This design was run with modified .lib files in place of the original ASAP7 PDK's. Gate delays, capacitances and power were changed (see the excerpt below), so these are not the results of the original ASAP7. The PDK's .lef, .gds and wire RC files are unchanged.

<file path="src/rtl/l23_temac2fifo_v3.sv">
// TEMAC receive stream to L23 FIFO bridge: zero-latency pass-through that flags
// damaged, runt and oversize frames on their last beat and keeps saturating frame statistics.
module l23_temac2fifo_v3 #(
  parameter int unsigned DATA_W  = 8,
  parameter int unsigned LEN_W   = 14,
  parameter int unsigned MIN_LEN = 60,
  parameter int unsigned MAX_LEN = 1518,
  parameter int unsigned CNT_W   = 32
) (
  input  logic              L23_clk,
  input  logic              L23_rst_n,
  input  logic [DATA_W-1:0] L23i_tdata,
  input  logic              L23i_tlast,
  input  logic              L23i_tuser,
  input  logic              L23i_tvalid,
  output logic              L23i_tready,
  output logic [DATA_W-1:0] L23o_tdata,
  output logic              L23o_tlast,
  output logic              L23o_tuser,
  output logic              L23o_tvalid,
  input  logic              L23o_tready,
  input  logic              clr_stats,
  output logic [CNT_W-1:0]  frames_ok,
  output logic [CNT_W-1:0]  frames_bad,
  output logic [CNT_W-1:0]  beats_dropped
);

  localparam logic [LEN_W-1:0] MinLen = LEN_W'(MIN_LEN);
  localparam logic [LEN_W-1:0] MaxLen = LEN_W'(MAX_LEN);

  typedef enum logic [1:0] {StIdle, StPass, StBad} state_e;

  state_e           state_q, state_d;
  logic [LEN_W-1:0] beat_cnt_q, beat_cnt_d, n;
  logic [CNT_W-1:0] ok_q, bad_q, drop_q;
  logic             acc, lost, over, runt, eop;

  assign L23i_tready = L23o_tready;
  assign L23o_tdata  = L23i_tdata;
  assign L23o_tlast  = L23i_tlast;
  assign L23o_tvalid = L23i_tvalid;

  assign acc  = L23i_tvalid & L23o_tready;
  assign lost = L23i_tvalid & ~L23o_tready;
  assign eop  = acc & L23i_tlast;

  // Beat count including the current beat, pinned at all-ones on very long frames.
  assign n    = (&beat_cnt_q) ? beat_cnt_q : beat_cnt_q + 1'b1;
  assign over = (n > MaxLen);
  assign runt = L23i_tlast & (n < MinLen);

  assign L23o_tuser = L23i_tuser | (eop & ((state_q == StBad) | over | runt));

  always_comb begin
    beat_cnt_d = beat_cnt_q;
    if (acc) begin
      beat_cnt_d = L23i_tlast ? '0 : n;
    end
  end

  always_comb begin
    state_d = state_q;
    unique case (state_q)
      StIdle: begin
        if (lost) begin
          state_d = StBad;
        end else if (acc && !L23i_tlast) begin
          state_d = over ? StBad : StPass;
        end
      end
      StPass: begin
        if (lost) begin
          state_d = StBad;
        end else if (eop) begin
          state_d = StIdle;
        end else if (acc && over) begin
          state_d = StBad;
        end
      end
      StBad: begin
        // A lost tlast keeps us here, merging into the next frame.
        if (eop) begin
          state_d = StIdle;
        end
      end
      default: state_d = StIdle;
    endcase
  end

  always_ff @(posedge L23_clk or negedge L23_rst_n) begin
    if (!L23_rst_n) begin
      state_q    <= StIdle;
      beat_cnt_q <= '0;
    end else begin
      state_q    <= state_d;
      beat_cnt_q <= beat_cnt_d;
    end
  end

  always_ff @(posedge L23_clk or negedge L23_rst_n) begin
    if (!L23_rst_n) begin
      ok_q   <= '0;
      bad_q  <= '0;
      drop_q <= '0;
    end else if (clr_stats) begin
      ok_q   <= '0;
      bad_q  <= '0;
      drop_q <= '0;
    end else begin
      if (eop && L23o_tuser && !(&bad_q)) begin
        bad_q <= bad_q + 1'b1;
      end
      if (eop && !L23o_tuser && !(&ok_q)) begin
        ok_q <= ok_q + 1'b1;
      end
      if (lost && !(&drop_q)) begin
        drop_q <= drop_q + 1'b1;
      end
    end
  end

  assign frames_ok     = ok_q;
  assign frames_bad    = bad_q;
  assign beats_dropped = drop_q;

endmodule
</file>
<file path="config.mk">
export PLATFORM = asap7
export DESIGN_NAME = l23_temac2fifo_v3
export DESIGN_NICKNAME = d
export VERILOG_FILES = /design/src/rtl/l23_temac2fifo_v3.sv
export SDC_FILE = /design/constraint.sdc
export NUM_CORES = 1
export LEC_CHECK = 0
export ABC_AREA = 0
export BC_NLDM_LIB_FILES = /design/modified/asap7sc7p5t_AO_RVT_FF_nldm_211120.lib /design/modified/asap7sc7p5t_INVBUF_RVT_FF_nldm_220122.lib /design/modified/asap7sc7p5t_OA_RVT_FF_nldm_211120.lib /design/modified/asap7sc7p5t_SIMPLE_RVT_FF_nldm_211120.lib /design/modified/asap7sc7p5t_SEQ_RVT_FF_nldm_220123.lib
export BUFFER_PORTS_ARGS = -buffer_cell BUFx4_ASAP7_75t_R
export CAP_MARGIN = 20
export CORE_ASPECT_RATIO = 1.1
export CORE_MARGIN = 0.75
export CORE_UTILIZATION = 30
export CORNER = BC
export DETAILED_ROUTE_END_ITERATION = 6
export PLACE_DENSITY_LB_ADDON = 0.25
export SYNTH_ARGS = -nofsm -noshare
export SYNTH_HDL_FRONTEND = slang
export SYNTH_SLANG_ARGS = --single-unit
</file>
<file path="constraint.sdc">
# times in ps, capacitances in fF
create_clock -name L23_clk -period 640 [get_ports L23_clk]
set_clock_uncertainty 15 [all_clocks]
set_input_delay 32 -clock L23_clk [delete_from_list [all_inputs] [get_ports L23_clk]]
set_output_delay 32 -clock L23_clk [all_outputs]
set_load 2 [all_outputs]
</file>
<file path="asap7_excerpts/config.mk">
# Some lines of asap7/config.mk
# The design's config.mk overrides what is set with ?=.
export DONT_USE_CELLS          = *x1p*_ASAP7* *xp*_ASAP7*
export DONT_USE_CELLS          += SDF* ICG*
export MIN_ROUTING_LAYER       ?= M2
export MIN_CLK_ROUTING_LAYER   ?= M4
export MAX_ROUTING_LAYER       ?= M7
</file>
<file path="asap7_excerpts/tech.lef">
# Some lines of asap7/lef/asap7_tech_1x_201209.lef
LAYER M1
  TYPE ROUTING ;
  DIRECTION VERTICAL ;
  PITCH 0.036 ;
  WIDTH 0.018 ;
END M1
LAYER M2
  TYPE ROUTING ;
  DIRECTION HORIZONTAL ;
  WIDTH 0.018 ;
  PITCH 0.045 0.036 ;
END M2
LAYER M3
  TYPE ROUTING ;
  DIRECTION VERTICAL ;
  PITCH 0.036 ;
  WIDTH 0.018 ;
END M3
LAYER M4
  TYPE ROUTING ;
  DIRECTION HORIZONTAL ;
  PITCH 0.048 ;
  WIDTH 0.024 ;
END M4
LAYER M5
  TYPE ROUTING ;
  DIRECTION VERTICAL ;
  PITCH 0.048 ;
  WIDTH 0.024 ;
END M5
LAYER M6
  TYPE ROUTING ;
  DIRECTION HORIZONTAL ;
  PITCH 0.064 ;
  WIDTH 0.032 ;
END M6
LAYER M7
  TYPE ROUTING ;
  DIRECTION VERTICAL ;
  PITCH 0.064 ;
  WIDTH 0.032 ;
  TYPE ROUTING ;
  DIRECTION VERTICAL ;
END M7
# Some lines of asap7/lef/asap7sc7p5t_28_R_1x_220121a.lef
SITE asap7sc7p5t
  CLASS CORE ;
  SIZE 0.054 BY 0.270 ;
END asap7sc7p5t
</file>
<file path="asap7_excerpts/setRC.tcl">
# Some lines of asap7/setRC.tcl
# Resistance in kohm and capacitance in fF, per um of wire. Final timing uses extracted values instead.
set_layer_rc -layer M2 -resistance 4.62311E-02 -capacitance 1.84542E-01
set_layer_rc -layer M3 -resistance 3.63251E-02 -capacitance 1.53955E-01
set_layer_rc -layer M4 -resistance 2.03083E-02 -capacitance 1.89434E-01
set_layer_rc -layer M5 -resistance 1.93005E-02 -capacitance 1.71593E-01
set_layer_rc -layer M6 -resistance 1.18619E-02 -capacitance 1.76146E-01
set_layer_rc -layer M7 -resistance 1.25311E-02 -capacitance 1.47030E-01
set_wire_rc -signal -resistance 3.23151E-02 -capacitance 1.73323E-01
set_wire_rc -clock -resistance 5.13971E-02 -capacitance 1.44549E-01
</file>
<file path="asap7_excerpts/modified/cells.lib">
/* modified .lib (not the original values) */
/* Excerpt of the modified library that the flow read. It holds, for a selection of cell families,
   the type with the most total area after synthesis. Some cells of the worst setup path after
   layout are included. Delay tables are given for some arcs of that path, cut to the rows and
   columns near its slews and loads. The other tables are samples, cut to their first index points.
   All files have the units and conditions of the first. Other cells, attributes and tables are
   omitted. */
/* /design/modified/asap7sc7p5t_AO_RVT_FF_nldm_211120.lib (modified) */
library (asap7sc7p5t_AO_RVT_FF_nldm_211120) {
  delay_model : table_lookup;
  capacitive_load_unit (1,ff);
  leakage_power_unit : "1pW";
  time_unit : "1ps";
  voltage_unit : "1V";
  input_threshold_pct_fall : 50;
  input_threshold_pct_rise : 50;
  nom_voltage : 0.77;
  output_threshold_pct_fall : 50;
  output_threshold_pct_rise : 50;
  slew_lower_threshold_pct_fall : 10;
  slew_lower_threshold_pct_rise : 10;
  slew_upper_threshold_pct_fall : 90;
  slew_upper_threshold_pct_rise : 90;
  lu_table_template (delay_template_7x7_x1) {
    variable_1 : input_net_transition;
    variable_2 : total_output_net_capacitance;
  }
  cell (AO21x1_ASAP7_75t_R) {
    area : 0.08748;
    leakage_power () {
      value : 55.7703;
    }
    pin (Y) {
      direction : output;
      function : "(A1 * A2) + (B)";
      timing () {
        related_pin : "A1";
        timing_sense : positive_unate;
        timing_type : combinational;
        cell_rise (delay_template_7x7_x1) {
          index_1 ("5, 10");
          index_2 ("0.72, 1.44");
          values ( \
            "8.85996, 10.4944", \
            "9.49082, 11.128" \
          );
        }
      }
    }
    pin (A1) {
      direction : input;
      capacitance : 0.694409;
    }
    pin (A2) {
      direction : input;
      capacitance : 0.710274;
    }
    pin (B) {
      direction : input;
      capacitance : 0.710599;
    }
  }
}
/* /design/modified/asap7sc7p5t_INVBUF_RVT_FF_nldm_220122.lib (modified) */
library (asap7sc7p5t_INVBUF_RVT_FF_nldm_211120) {
  lu_table_template (delay_template_7x7_x1) {
    variable_1 : input_net_transition;
    variable_2 : total_output_net_capacitance;
  }
  power_lut_template (power_template_7x7_x1) {
    variable_1 : input_transition_time;
    variable_2 : total_output_net_capacitance;
  }
  cell (BUFx2_ASAP7_75t_R) {
    area : 0.0729;
    leakage_power () {
      value : 38.2706;
    }
    pin (Y) {
      direction : output;
      function : "A";
      timing () {
        related_pin : "A";
        timing_sense : positive_unate;
        timing_type : combinational;
        cell_rise (delay_template_7x7_x1) {
          index_1 ("5, 10");
          index_2 ("1.44, 2.88");
          values ( \
            "10.7797, 12.7225", \
            "12.075, 14.0128" \
          );
        }
      }
    }
    pin (A) {
      direction : input;
      capacitance : 0.652057;
    }
  }
  cell (INVx1_ASAP7_75t_R) {
    area : 0.04374;
    leakage_power () {
      value : 26.093;
    }
    pin (Y) {
      direction : output;
      function : "!A";
      timing () {
        related_pin : "A";
        timing_sense : negative_unate;
        timing_type : combinational;
        cell_rise (delay_template_7x7_x1) {
          index_1 ("5, 10");
          index_2 ("0.72, 1.44, 2.88");
          values ( \
            "3.34624, 4.6186, 7.11009", \
            "4.2985, 5.70207, 8.18233" \
          );
        }
      }
      internal_power () {
        related_pin : "A";
        rise_power (power_template_7x7_x1) {
          index_1 ("5, 10, 20");
          index_2 ("0.72, 1.44, 2.88");
          values ( \
            "0.184215, 0.189724, 0.194245", \
            "0.177367, 0.180683, 0.184039", \
            "0.179759, 0.181054, 0.182135" \
          );
        }
      }
    }
    pin (A) {
      direction : input;
      capacitance : 0.663205;
    }
  }
}
/* /design/modified/asap7sc7p5t_OA_RVT_FF_nldm_211120.lib (modified) */
library (asap7sc7p5t_OA_RVT_FF_nldm_211120) {
  lu_table_template (delay_template_7x7_x1) {
    variable_1 : input_net_transition;
    variable_2 : total_output_net_capacitance;
  }
  cell (OA211x2_ASAP7_75t_R) {
    area : 0.11664;
    pin (Y) {
      direction : output;
      function : "(A1 * B * C) + (A2 * B * C)";
      timing () {
        related_pin : "A2";
        timing_sense : positive_unate;
        timing_type : combinational;
        cell_fall (delay_template_7x7_x1) {
          index_1 ("5, 10");
          index_2 ("1.44, 2.88, 5.76");
          values ( \
            "21.1488, 23.8061, 28.1246", \
            "22.3796, 25.0264, 29.3505" \
          );
        }
      }
    }
    pin (A1) {
      direction : input;
      capacitance : 0.546578;
    }
    pin (A2) {
      direction : input;
      capacitance : 0.576123;
    }
    pin (B) {
      direction : input;
      capacitance : 0.441387;
    }
    pin (C) {
      direction : input;
      capacitance : 0.451734;
    }
  }
  cell (OAI21x1_ASAP7_75t_R) {
    area : 0.11664;
    leakage_power () {
      value : 41.2086;
    }
    pin (Y) {
      direction : output;
      function : "(!A1 * !A2) + (!B)";
    }
    pin (A1) {
      direction : input;
      capacitance : 1.2516;
    }
    pin (A2) {
      direction : input;
      capacitance : 1.08971;
    }
    pin (B) {
      direction : input;
      capacitance : 1.39268;
    }
  }
}
/* /design/modified/asap7sc7p5t_SIMPLE_RVT_FF_nldm_211120.lib (modified) */
library (asap7sc7p5t_SIMPLE_RVT_FF_nldm_250407) {
  lu_table_template (delay_template_7x7) {
    variable_1 : input_net_transition;
    variable_2 : total_output_net_capacitance;
  }
  power_lut_template (power_template_7x7) {
    variable_1 : input_transition_time;
    variable_2 : total_output_net_capacitance;
  }
  cell (AND3x1_ASAP7_75t_R) {
    area : 0.08748;
    cell_leakage_power : 37.3997;
    leakage_power () {
      value : 37.3997;
    }
    pin (Y) {
      direction : output;
      function : "(A * B * C)";
      timing () {
        related_pin : "A";
        timing_sense : positive_unate;
        timing_type : combinational;
        cell_rise (delay_template_7x7) {
          index_1 ("5, 10, 20");
          index_2 ("0.72, 1.44");
          values ( \
            "9.78098, 11.3706", \
            "10.5607, 12.1416", \
            "12.1064, 13.6955" \
          );
        }
      }
    }
    pin (A) {
      direction : input;
      capacitance : 0.829719;
    }
    pin (B) {
      direction : input;
      capacitance : 0.777808;
    }
    pin (C) {
      direction : input;
      capacitance : 0.81968;
    }
  }
  cell (NAND2x1_ASAP7_75t_R) {
    area : 0.08748;
    cell_leakage_power : 60.6089;
    leakage_power () {
      value : 60.6089;
    }
    pin (Y) {
      direction : output;
      function : "(!A) + (!B)";
    }
    pin (A) {
      direction : input;
      capacitance : 1.11135;
    }
    pin (B) {
      direction : input;
      capacitance : 1.11297;
    }
  }
  cell (NAND3x2_ASAP7_75t_R) {
    area : 0.2916;
    pin (Y) {
      direction : output;
      function : "(!A) + (!B) + (!C)";
      timing () {
        related_pin : "C";
        timing_sense : negative_unate;
        timing_type : combinational;
        cell_rise (delay_template_7x7) {
          index_1 ("10, 20");
          index_2 ("11.52, 23.04, 46.08");
          values ( \
            "23.0058, 36.377, 62.9401", \
            "25.9735, 39.3648, 65.9368" \
          );
        }
      }
    }
    pin (A) {
      direction : input;
      capacitance : 2.97783;
    }
    pin (B) {
      direction : input;
      capacitance : 2.90557;
    }
    pin (C) {
      direction : input;
      capacitance : 2.69582;
    }
  }
  cell (NOR2x1_ASAP7_75t_R) {
    area : 0.08748;
    cell_leakage_power : 39.4507;
    leakage_power () {
      value : 39.4507;
    }
    pin (Y) {
      direction : output;
      function : "(!A * !B)";
      timing () {
        related_pin : "A";
        timing_sense : negative_unate;
        timing_type : combinational;
        cell_rise (delay_template_7x7) {
          index_1 ("5, 10, 20");
          index_2 ("0.72, 1.44");
          values ( \
            "4.53052, 5.7919", \
            "5.3443, 6.64594", \
            "6.39271, 7.94462" \
          );
        }
      }
    }
    pin (A) {
      direction : input;
      capacitance : 1.13302;
    }
    pin (B) {
      direction : input;
      capacitance : 1.14836;
    }
  }
  cell (OR3x1_ASAP7_75t_R) {
    area : 0.08748;
    cell_leakage_power : 57.5173;
    leakage_power () {
      value : 57.5173;
    }
    pin (Y) {
      direction : output;
      function : "(A) + (B) + (C)";
      internal_power () {
        related_pin : "C";
        rise_power (power_template_7x7) {
          index_1 ("5, 10, 20");
          index_2 ("0.72, 1.44, 2.88");
          values ( \
            "0.62194, 0.642293, 0.658998", \
            "0.606457, 0.622641, 0.64181", \
            "0.591934, 0.606406, 0.624243" \
          );
        }
      }
    }
    pin (A) {
      direction : input;
      capacitance : 0.627547;
    }
    pin (B) {
      direction : input;
      capacitance : 0.58866;
    }
    pin (C) {
      direction : input;
      capacitance : 0.620417;
    }
  }
  cell (OR4x1_ASAP7_75t_R) {
    area : 0.10206;
    pin (Y) {
      direction : output;
      function : "(A) + (B) + (C) + (D)";
      timing () {
        related_pin : "D";
        timing_sense : positive_unate;
        timing_type : combinational;
        cell_fall (delay_template_7x7) {
          index_1 ("10, 20");
          index_2 ("2.88, 5.76");
          values ( \
            "20.987, 25.8992", \
            "21.9256, 26.8289" \
          );
        }
      }
    }
    pin (A) {
      direction : input;
      capacitance : 0.630653;
    }
    pin (B) {
      direction : input;
      capacitance : 0.589099;
    }
    pin (C) {
      direction : input;
      capacitance : 0.587841;
    }
    pin (D) {
      direction : input;
      capacitance : 0.605225;
    }
  }
  cell (TIEHIx1_ASAP7_75t_R) {
    area : 0.04374;
    cell_leakage_power : 0.648635;
    leakage_power () {
      value : 0.648635;
    }
    pin (H) {
      direction : output;
      function : "1";
    }
  }
  cell (XNOR2x2_ASAP7_75t_R) {
    area : 0.16038;
    cell_leakage_power : 117.317;
    leakage_power () {
      value : 117.317;
    }
    pin (Y) {
      direction : output;
      function : "(A * B) + (!A * !B)";
      timing () {
        related_pin : "A";
        timing_sense : non_unate;
        timing_type : combinational;
        cell_rise (delay_template_7x7) {
          index_1 ("5, 10");
          index_2 ("1.44, 2.88, 5.76");
          values ( \
            "13.4779, 14.9518, 17.5978", \
            "14.229, 15.7063, 18.3496" \
          );
        }
      }
    }
    pin (A) {
      direction : input;
      capacitance : 1.0606;
    }
    pin (B) {
      direction : input;
      capacitance : 0.994053;
    }
  }
}
/* /design/modified/asap7sc7p5t_SEQ_RVT_FF_nldm_220123.lib (modified) */
library (asap7sc7p5t_SEQ_RVT_FF_nldm_220123) {
  lu_table_template (delay_template_7x7) {
    variable_1 : input_net_transition;
    variable_2 : total_output_net_capacitance;
  }
  power_lut_template (passive_power_template_7x1) {
    variable_1 : input_transition_time;
  }
  cell (DFFASRHQNx1_ASAP7_75t_R) {
    area : 0.37908;
    leakage_power () {
      value : 165.884;
    }
    pin (QN) {
      direction : output;
      function : "IQN";
      timing () {
        related_pin : "CLK";
        timing_sense : non_unate;
        timing_type : rising_edge;
        cell_fall (delay_template_7x7) {
          index_1 ("10, 20, 40");
          index_2 ("2.88, 5.76");
          values ( \
            "53.124, 63.7174", \
            "56.209, 66.803", \
            "60.7604, 71.3629" \
          );
        }
      }
    }
    pin (CLK) {
      direction : input;
      capacitance : 0.538373;
      internal_power () {
        when : "(!D * !RESETN * !SETN * !QN)";
        rise_power (passive_power_template_7x1) {
          index_1 ("5, 10");
          values ( \
            "0.665655, 0.656023" \
          );
        }
      }
    }
    pin (D) {
      direction : input;
      capacitance : 0.667069;
    }
    pin (RESETN) {
      direction : input;
      capacitance : 0.859113;
    }
    pin (SETN) {
      direction : input;
      capacitance : 1.24597;
    }
    ff (IQN,IQNN) {
      clear : "!SETN";
      clocked_on : "CLK";
      next_state : "!D";
      preset : "!RESETN";
    }
  }
}
</file>
The following results are with the modified .lib, not the original.
The excerpt's cells in the synthesized netlist
- cells by type (cell ; count ; area (sq um)):
    DFFASRHQNx1 ; 112 ; 42.457
    INVx1 ; 122 ; 5.336
    OR3x1 ; 51 ; 4.461
    AND3x1 ; 47 ; 4.112
    OR4x1 ; 30 ; 3.062
    AO21x1 ; 31 ; 2.712
    OAI21x1 ; 23 ; 2.683
    OA211x2 ; 22 ; 2.566
    NAND2x1 ; 27 ; 2.362
    NOR2x1 ; 26 ; 2.274
    BUFx2 ; 31 ; 2.260
    XNOR2x2 ; 12 ; 1.925
    NAND3x2 ; 1 ; 0.292
    TIEHIx1 ; 1 ; 0.044
    types not in the excerpt (19) ; 144 ; 17.248
    all cells ; 680 ; 93.793

Cell delays on the worst setup path of the routed design
Extracted parasitics: loads include the wires, and delays are computed at the effective capacitance, not at the whole load.
- path kind: flip-flop to flip-flop
- launch clock arrival: 43.1 ps
- arcs (cell ; arc ; edges ; wire delay to the input (ps) ; slew at the input (ps) ; output load (fF) ; arc delay (ps) ; arrival at the output (ps)):
    DFFASRHQNx1 ; CLK -> QN ; rise -> fall ; 0.0 ; 20.6 ; 5.42 ; 65.3 ; 108.4
    OR5x1 ; A -> Y ; fall -> fall ; 0.7 ; 44.7 ; 3.16 ; 26.8 ; 135.9
    OR5x1 ; D -> Y ; fall -> fall ; 0.3 ; 15.6 ; 4.14 ; 27.6 ; 163.8
    OR4x1 ; D -> Y ; fall -> fall ; 0.6 ; 19.1 ; 5.44 ; 25.6 ; 190.0
    OR5x1 ; E -> Y ; fall -> fall ; 1.3 ; 22.4 ; 6.66 ; 32.6 ; 223.8
    OR4x1 ; C -> Y ; fall -> fall ; 0.4 ; 26.8 ; 3.17 ; 22.9 ; 247.2
    OR2x2 ; B -> Y ; fall -> fall ; 0.1 ; 14.3 ; 1.26 ; 11.6 ; 258.9
    OA211x2 ; A2 -> Y ; fall -> fall ; 0.1 ; 5.0 ; 4.39 ; 25.9 ; 284.9
    NAND3x2 ; C -> Y ; fall -> rise ; 0.3 ; 18.3 ; 28.78 ; 42.7 ; 328.0
    OA21x2 ; A1 -> Y ; rise -> rise ; 7.2 ; 91.8 ; 0.63 ; 27.8 ; 362.9
    OA21x2 ; A1 -> Y ; rise -> rise ; 0.0 ; 8.1 ; 0.71 ; 14.6 ; 377.6
- arrival: 377.6 ps
- required time: 655.4 ps
- path slack: 277.8 ps

The following results are with the modified .lib, not the original.
==> metrics.md <==
| Metric | Value |
|---|---|
| Status | completed |
| Min Hold Slack | around 1.5 ps |
| VDD IR-drop max | 1.45 mV |
| Critical path startpoint | frames_ok[0]$_DFFE_PN0P_ |
| HP Class | in -> async |
| Largest net degree at the start of global routing | 113 |
| Cells after synthesis | 680 |
| Congestion Overflow GR | 0 |
| Reg-to-reg startpoint | frames_ok[0]$_DFFE_PN0P_ |
| Clk sinks | 112 |
| Most common cell after layout, fill and taps aside | INVx1 |
| CTS clock-pin slew for the worst setup and hold paths | 21 ps |
| Storage cell area | between 40 and 50 µm² |
| Vias per cell | 6.73 |
| Global-route usage over all layers | 6.68% |
| Yosys reg bits | 112 |
| Slowest stage delay, CP | around 65 ps |
| Total number of vias | 6885 |
| Drc violations | 0 |
| CTS H-tree lvls | 3 |
| Syn Area/Cell | 0.138 µm² |
| P_leak | 36.0 nW |
| Die Height | 20.0 µm |
| Count of final hold-check violations | 0 |
| IO Port Bufs | 106 |
| Clock network fraction of total power | between 30% and 40% |
| Setup tns final | 0 ps |
| Critical-path cell list | OR5x1 > OR5x1 > OR4x1 > OR5x1 > OR4x1 > OR2x2 > OA211x2 > NAND3x2 > OA21x2 > OA21x2 |
| DRT Pass-1 Iters | 2 |
| Die X | 18.4 µm |
| Worst Path Required | 655 ps |
| Num CTS Buffers | 9 |
| Layout cell share with drive strength beyond 1 | a little over a quarter |
| Clock Latency Late Sink | around 44 ps |
| Placer's final routability congestion estimate | ~0.53 |
| Library cells used by synthesis | 33 |
| Fmax | 2760 MHz |
| Core area | 309 µm² |
| Iteration-0 DRC Markers | roughly 120 |
| Worst Path Arrival | 378 ps |
| Max-capacitance violation count | 0 |
| Comb pwr share | 11.3% |
| FILL cells | 1559 |
| Worst-path fanout max | 32 |
| Hpwl dp | 1420 µm |
| First-pass GRT wire length | 3180 µm |
| Ys Warns | 1 |
| Least-Margin Pin Slew | 248 ps |
| Most frequent cells in the layout | INVx1, BUFx4, DFFASRHQNx1, TIEHIx1, OR3x1 |
| Root buffer cell | BUFx4 |
| Sequential-to-total area share from yosys stat | between 40% and 50% |
| Cell area after synthesis | between 90 and 100 µm² |
| Fin crit share | between 50 and 60% |
| Worst r2r dst | frames_ok[10]$_DFFE_PN0P_ |
| Detailed Route WL | between 2000 and 2500 µm |
| Routed Antenna Nets | 0 |
| Full die area | approximately 370 µm² |
| Switching Fraction | 23.5% |
| Initial Utilization | 30.3% |
| Internal power | 0.445 mW |
| Length in cells of the worst reg-to-reg path | 10 |
| Place WS | 285 ps |
| Crit. End Element | register |
| # rows | 68 |
| Final Critical Period | around 360 ps |
| CTS tree | built |
| Most common cell on crit path | OR5x1 |
| Pwr/cell area | 5130 nW/µm² |
| Critical Setup Path Class | reg -> reg |
| Setup violations, final | 0 |
| I/O pins | 123 |
| Number of global-route vias before repair | 6333 |
| Ant. Diodes | 0 |
| Flop-to-flop setup slack | ~280 ps |
| CTS Buffer Depth | 2 |
| Slew HR | roughly 22% |
| Unrepaired setup endpoints after global routing | false |
| Reg power frac | 52.4% |
| Wire per inst | roughly 2.0 µm |
| P_sw | 0.137 mW |
| Slew Limit Fails | 0 |
| Final WS setup | 278 ps |
| Layout area overhead | 21.0% |
| CP Launch Type | register |
| Multi-input combinational cell area | 43.1 µm² |
| Final Net Count | 897 |
| Slowest CP cell | DFFASRHQNx1 |
## state kept, by name, indices dropped and copies added (netlist names)
name and flops:
beat_cnt_q 14, frames_bad 32, beats_dropped 32, state_q 2
frames_ok 32
## cell type report
cell class | count | area share [%]
clock inverters | 3 | 0.244
repair buffers | 117 | 10.5
multi-input cells | 408 | 38.0
tie cells | 112 | 4.32
flip-flops and latches | 112 | 37.4
well taps | 136 | 3.50
inverters | 122 | 4.70
clock buffers | 13 | 1.39
## Yosys cell counts, drive strengths merged
master     count  area (µm²)
OR4           30        3.06
BUF           37        2.90
AND4           5       0.510
AND5           4       0.467
NAND3          1       0.292
NOR2          26        2.27
AND2          18        1.57
NOR3           2       0.321
NAND2         27        2.36
AOI221         2       0.408
AO32           1       0.117
AOI211        15        2.62
AOI22          1       0.146
OR2           25        2.19
AND3          47        4.11
OR5           11        1.28
AO21          31        2.71
OR3           51        4.46
OAI22          3       0.437
AO31           5        1.17
OA21          24        2.45
OA211         22        2.57
OA31           3       0.656
INV          122        5.34
TIEHI          1      0.0437
AOI21         17        1.98
AO221          1       0.146
DFFASRHQN    112        42.5
OAI21         23        2.68
XNOR2         12        1.92
AO22           1       0.131
## metal layers
metal | vias to the layer above | global-route usage [%] | routed length [µm]
M7 | - | 0 | 0
M6 | 0 | 0.0345 | 0
M5 | 4 | 1.78 | 51
M4 | 73 | 1.69 | 124
M3 | 308 | 13.5 | 990
M2 | 3903 | 15.6 | 841
M1 | 2597 | - | -
## what timing repair did
item                      CTS  global route
gates resized for setup     0             0
setup buffers               0             0
hold buffers                8             1
hold endpoints to repair   32             1
## cell families after synthesis
| kind of cell | share of synthesized area (%) |
|---|---|
| xor gates and xnor gates | 2.05 |
| buffers and inverters | 8.78 |
| and+or+nand+nor | 24.4 |
| AOI/OAI and AO/OA | 19.4 |
| other | 0.0466 |
| DFF | 45.3 |
## worst max path at each step
stage / end / slack (ps) / cells after the start
after global placement: frames_ok[10]$_DFFE_PN0P_ / 287 / 10
after global routing: frames_ok[10]$_DFFE_PN0P_ / 268 / 10
final: frames_ok[10]$_DFFE_PN0P_ / 278 / 10
after CTS: frames_ok[10]$_DFFE_PN0P_ / 281 / 10
after detailed placement: frames_ok[10]$_DFFE_PN0P_ / 285 / 10
after floorplan: frames_ok[0]$_DFFE_PN0P_ / 328 / 12
## power groups by stage
stage	sequential (mW)	combinational [mW]	clock, mW
after CTS	0.305	0.0660	0.216
after global routing	0.305	0.0691	0.222
after global placement	0.315	0.0626	0
after floorplan	0.314	0.0537	0
after detailed placement	0.315	0.0642	0
final	0.305	0.0659	0.211
## worst max-delay path, delay by kind of cell (launching register included)
family	cells	cell delay [ps]
AND/OR/NAND/NOR	7	190
flip-flops	1	65
AO/OA/AOI/OAI	3	68
## metrics by stage
step / std cells / power (mW) / area [µm²] / util, %
2_1_floorplan: 791 / 0.368 / 98.6 / -
3_3_place_gp: 997 / 0.378 / 111 / 35.8
6_report: 1023 / 0.582 / 113 / 36.7
3_5_place_dp: 998 / 0.379 / 111 / 35.9
4_1_cts: 1022 / 0.588 / 113 / 36.7
5_1_grt: 1023 / 0.597 / 113 / 36.7
(Power assumes the default switching activity.)
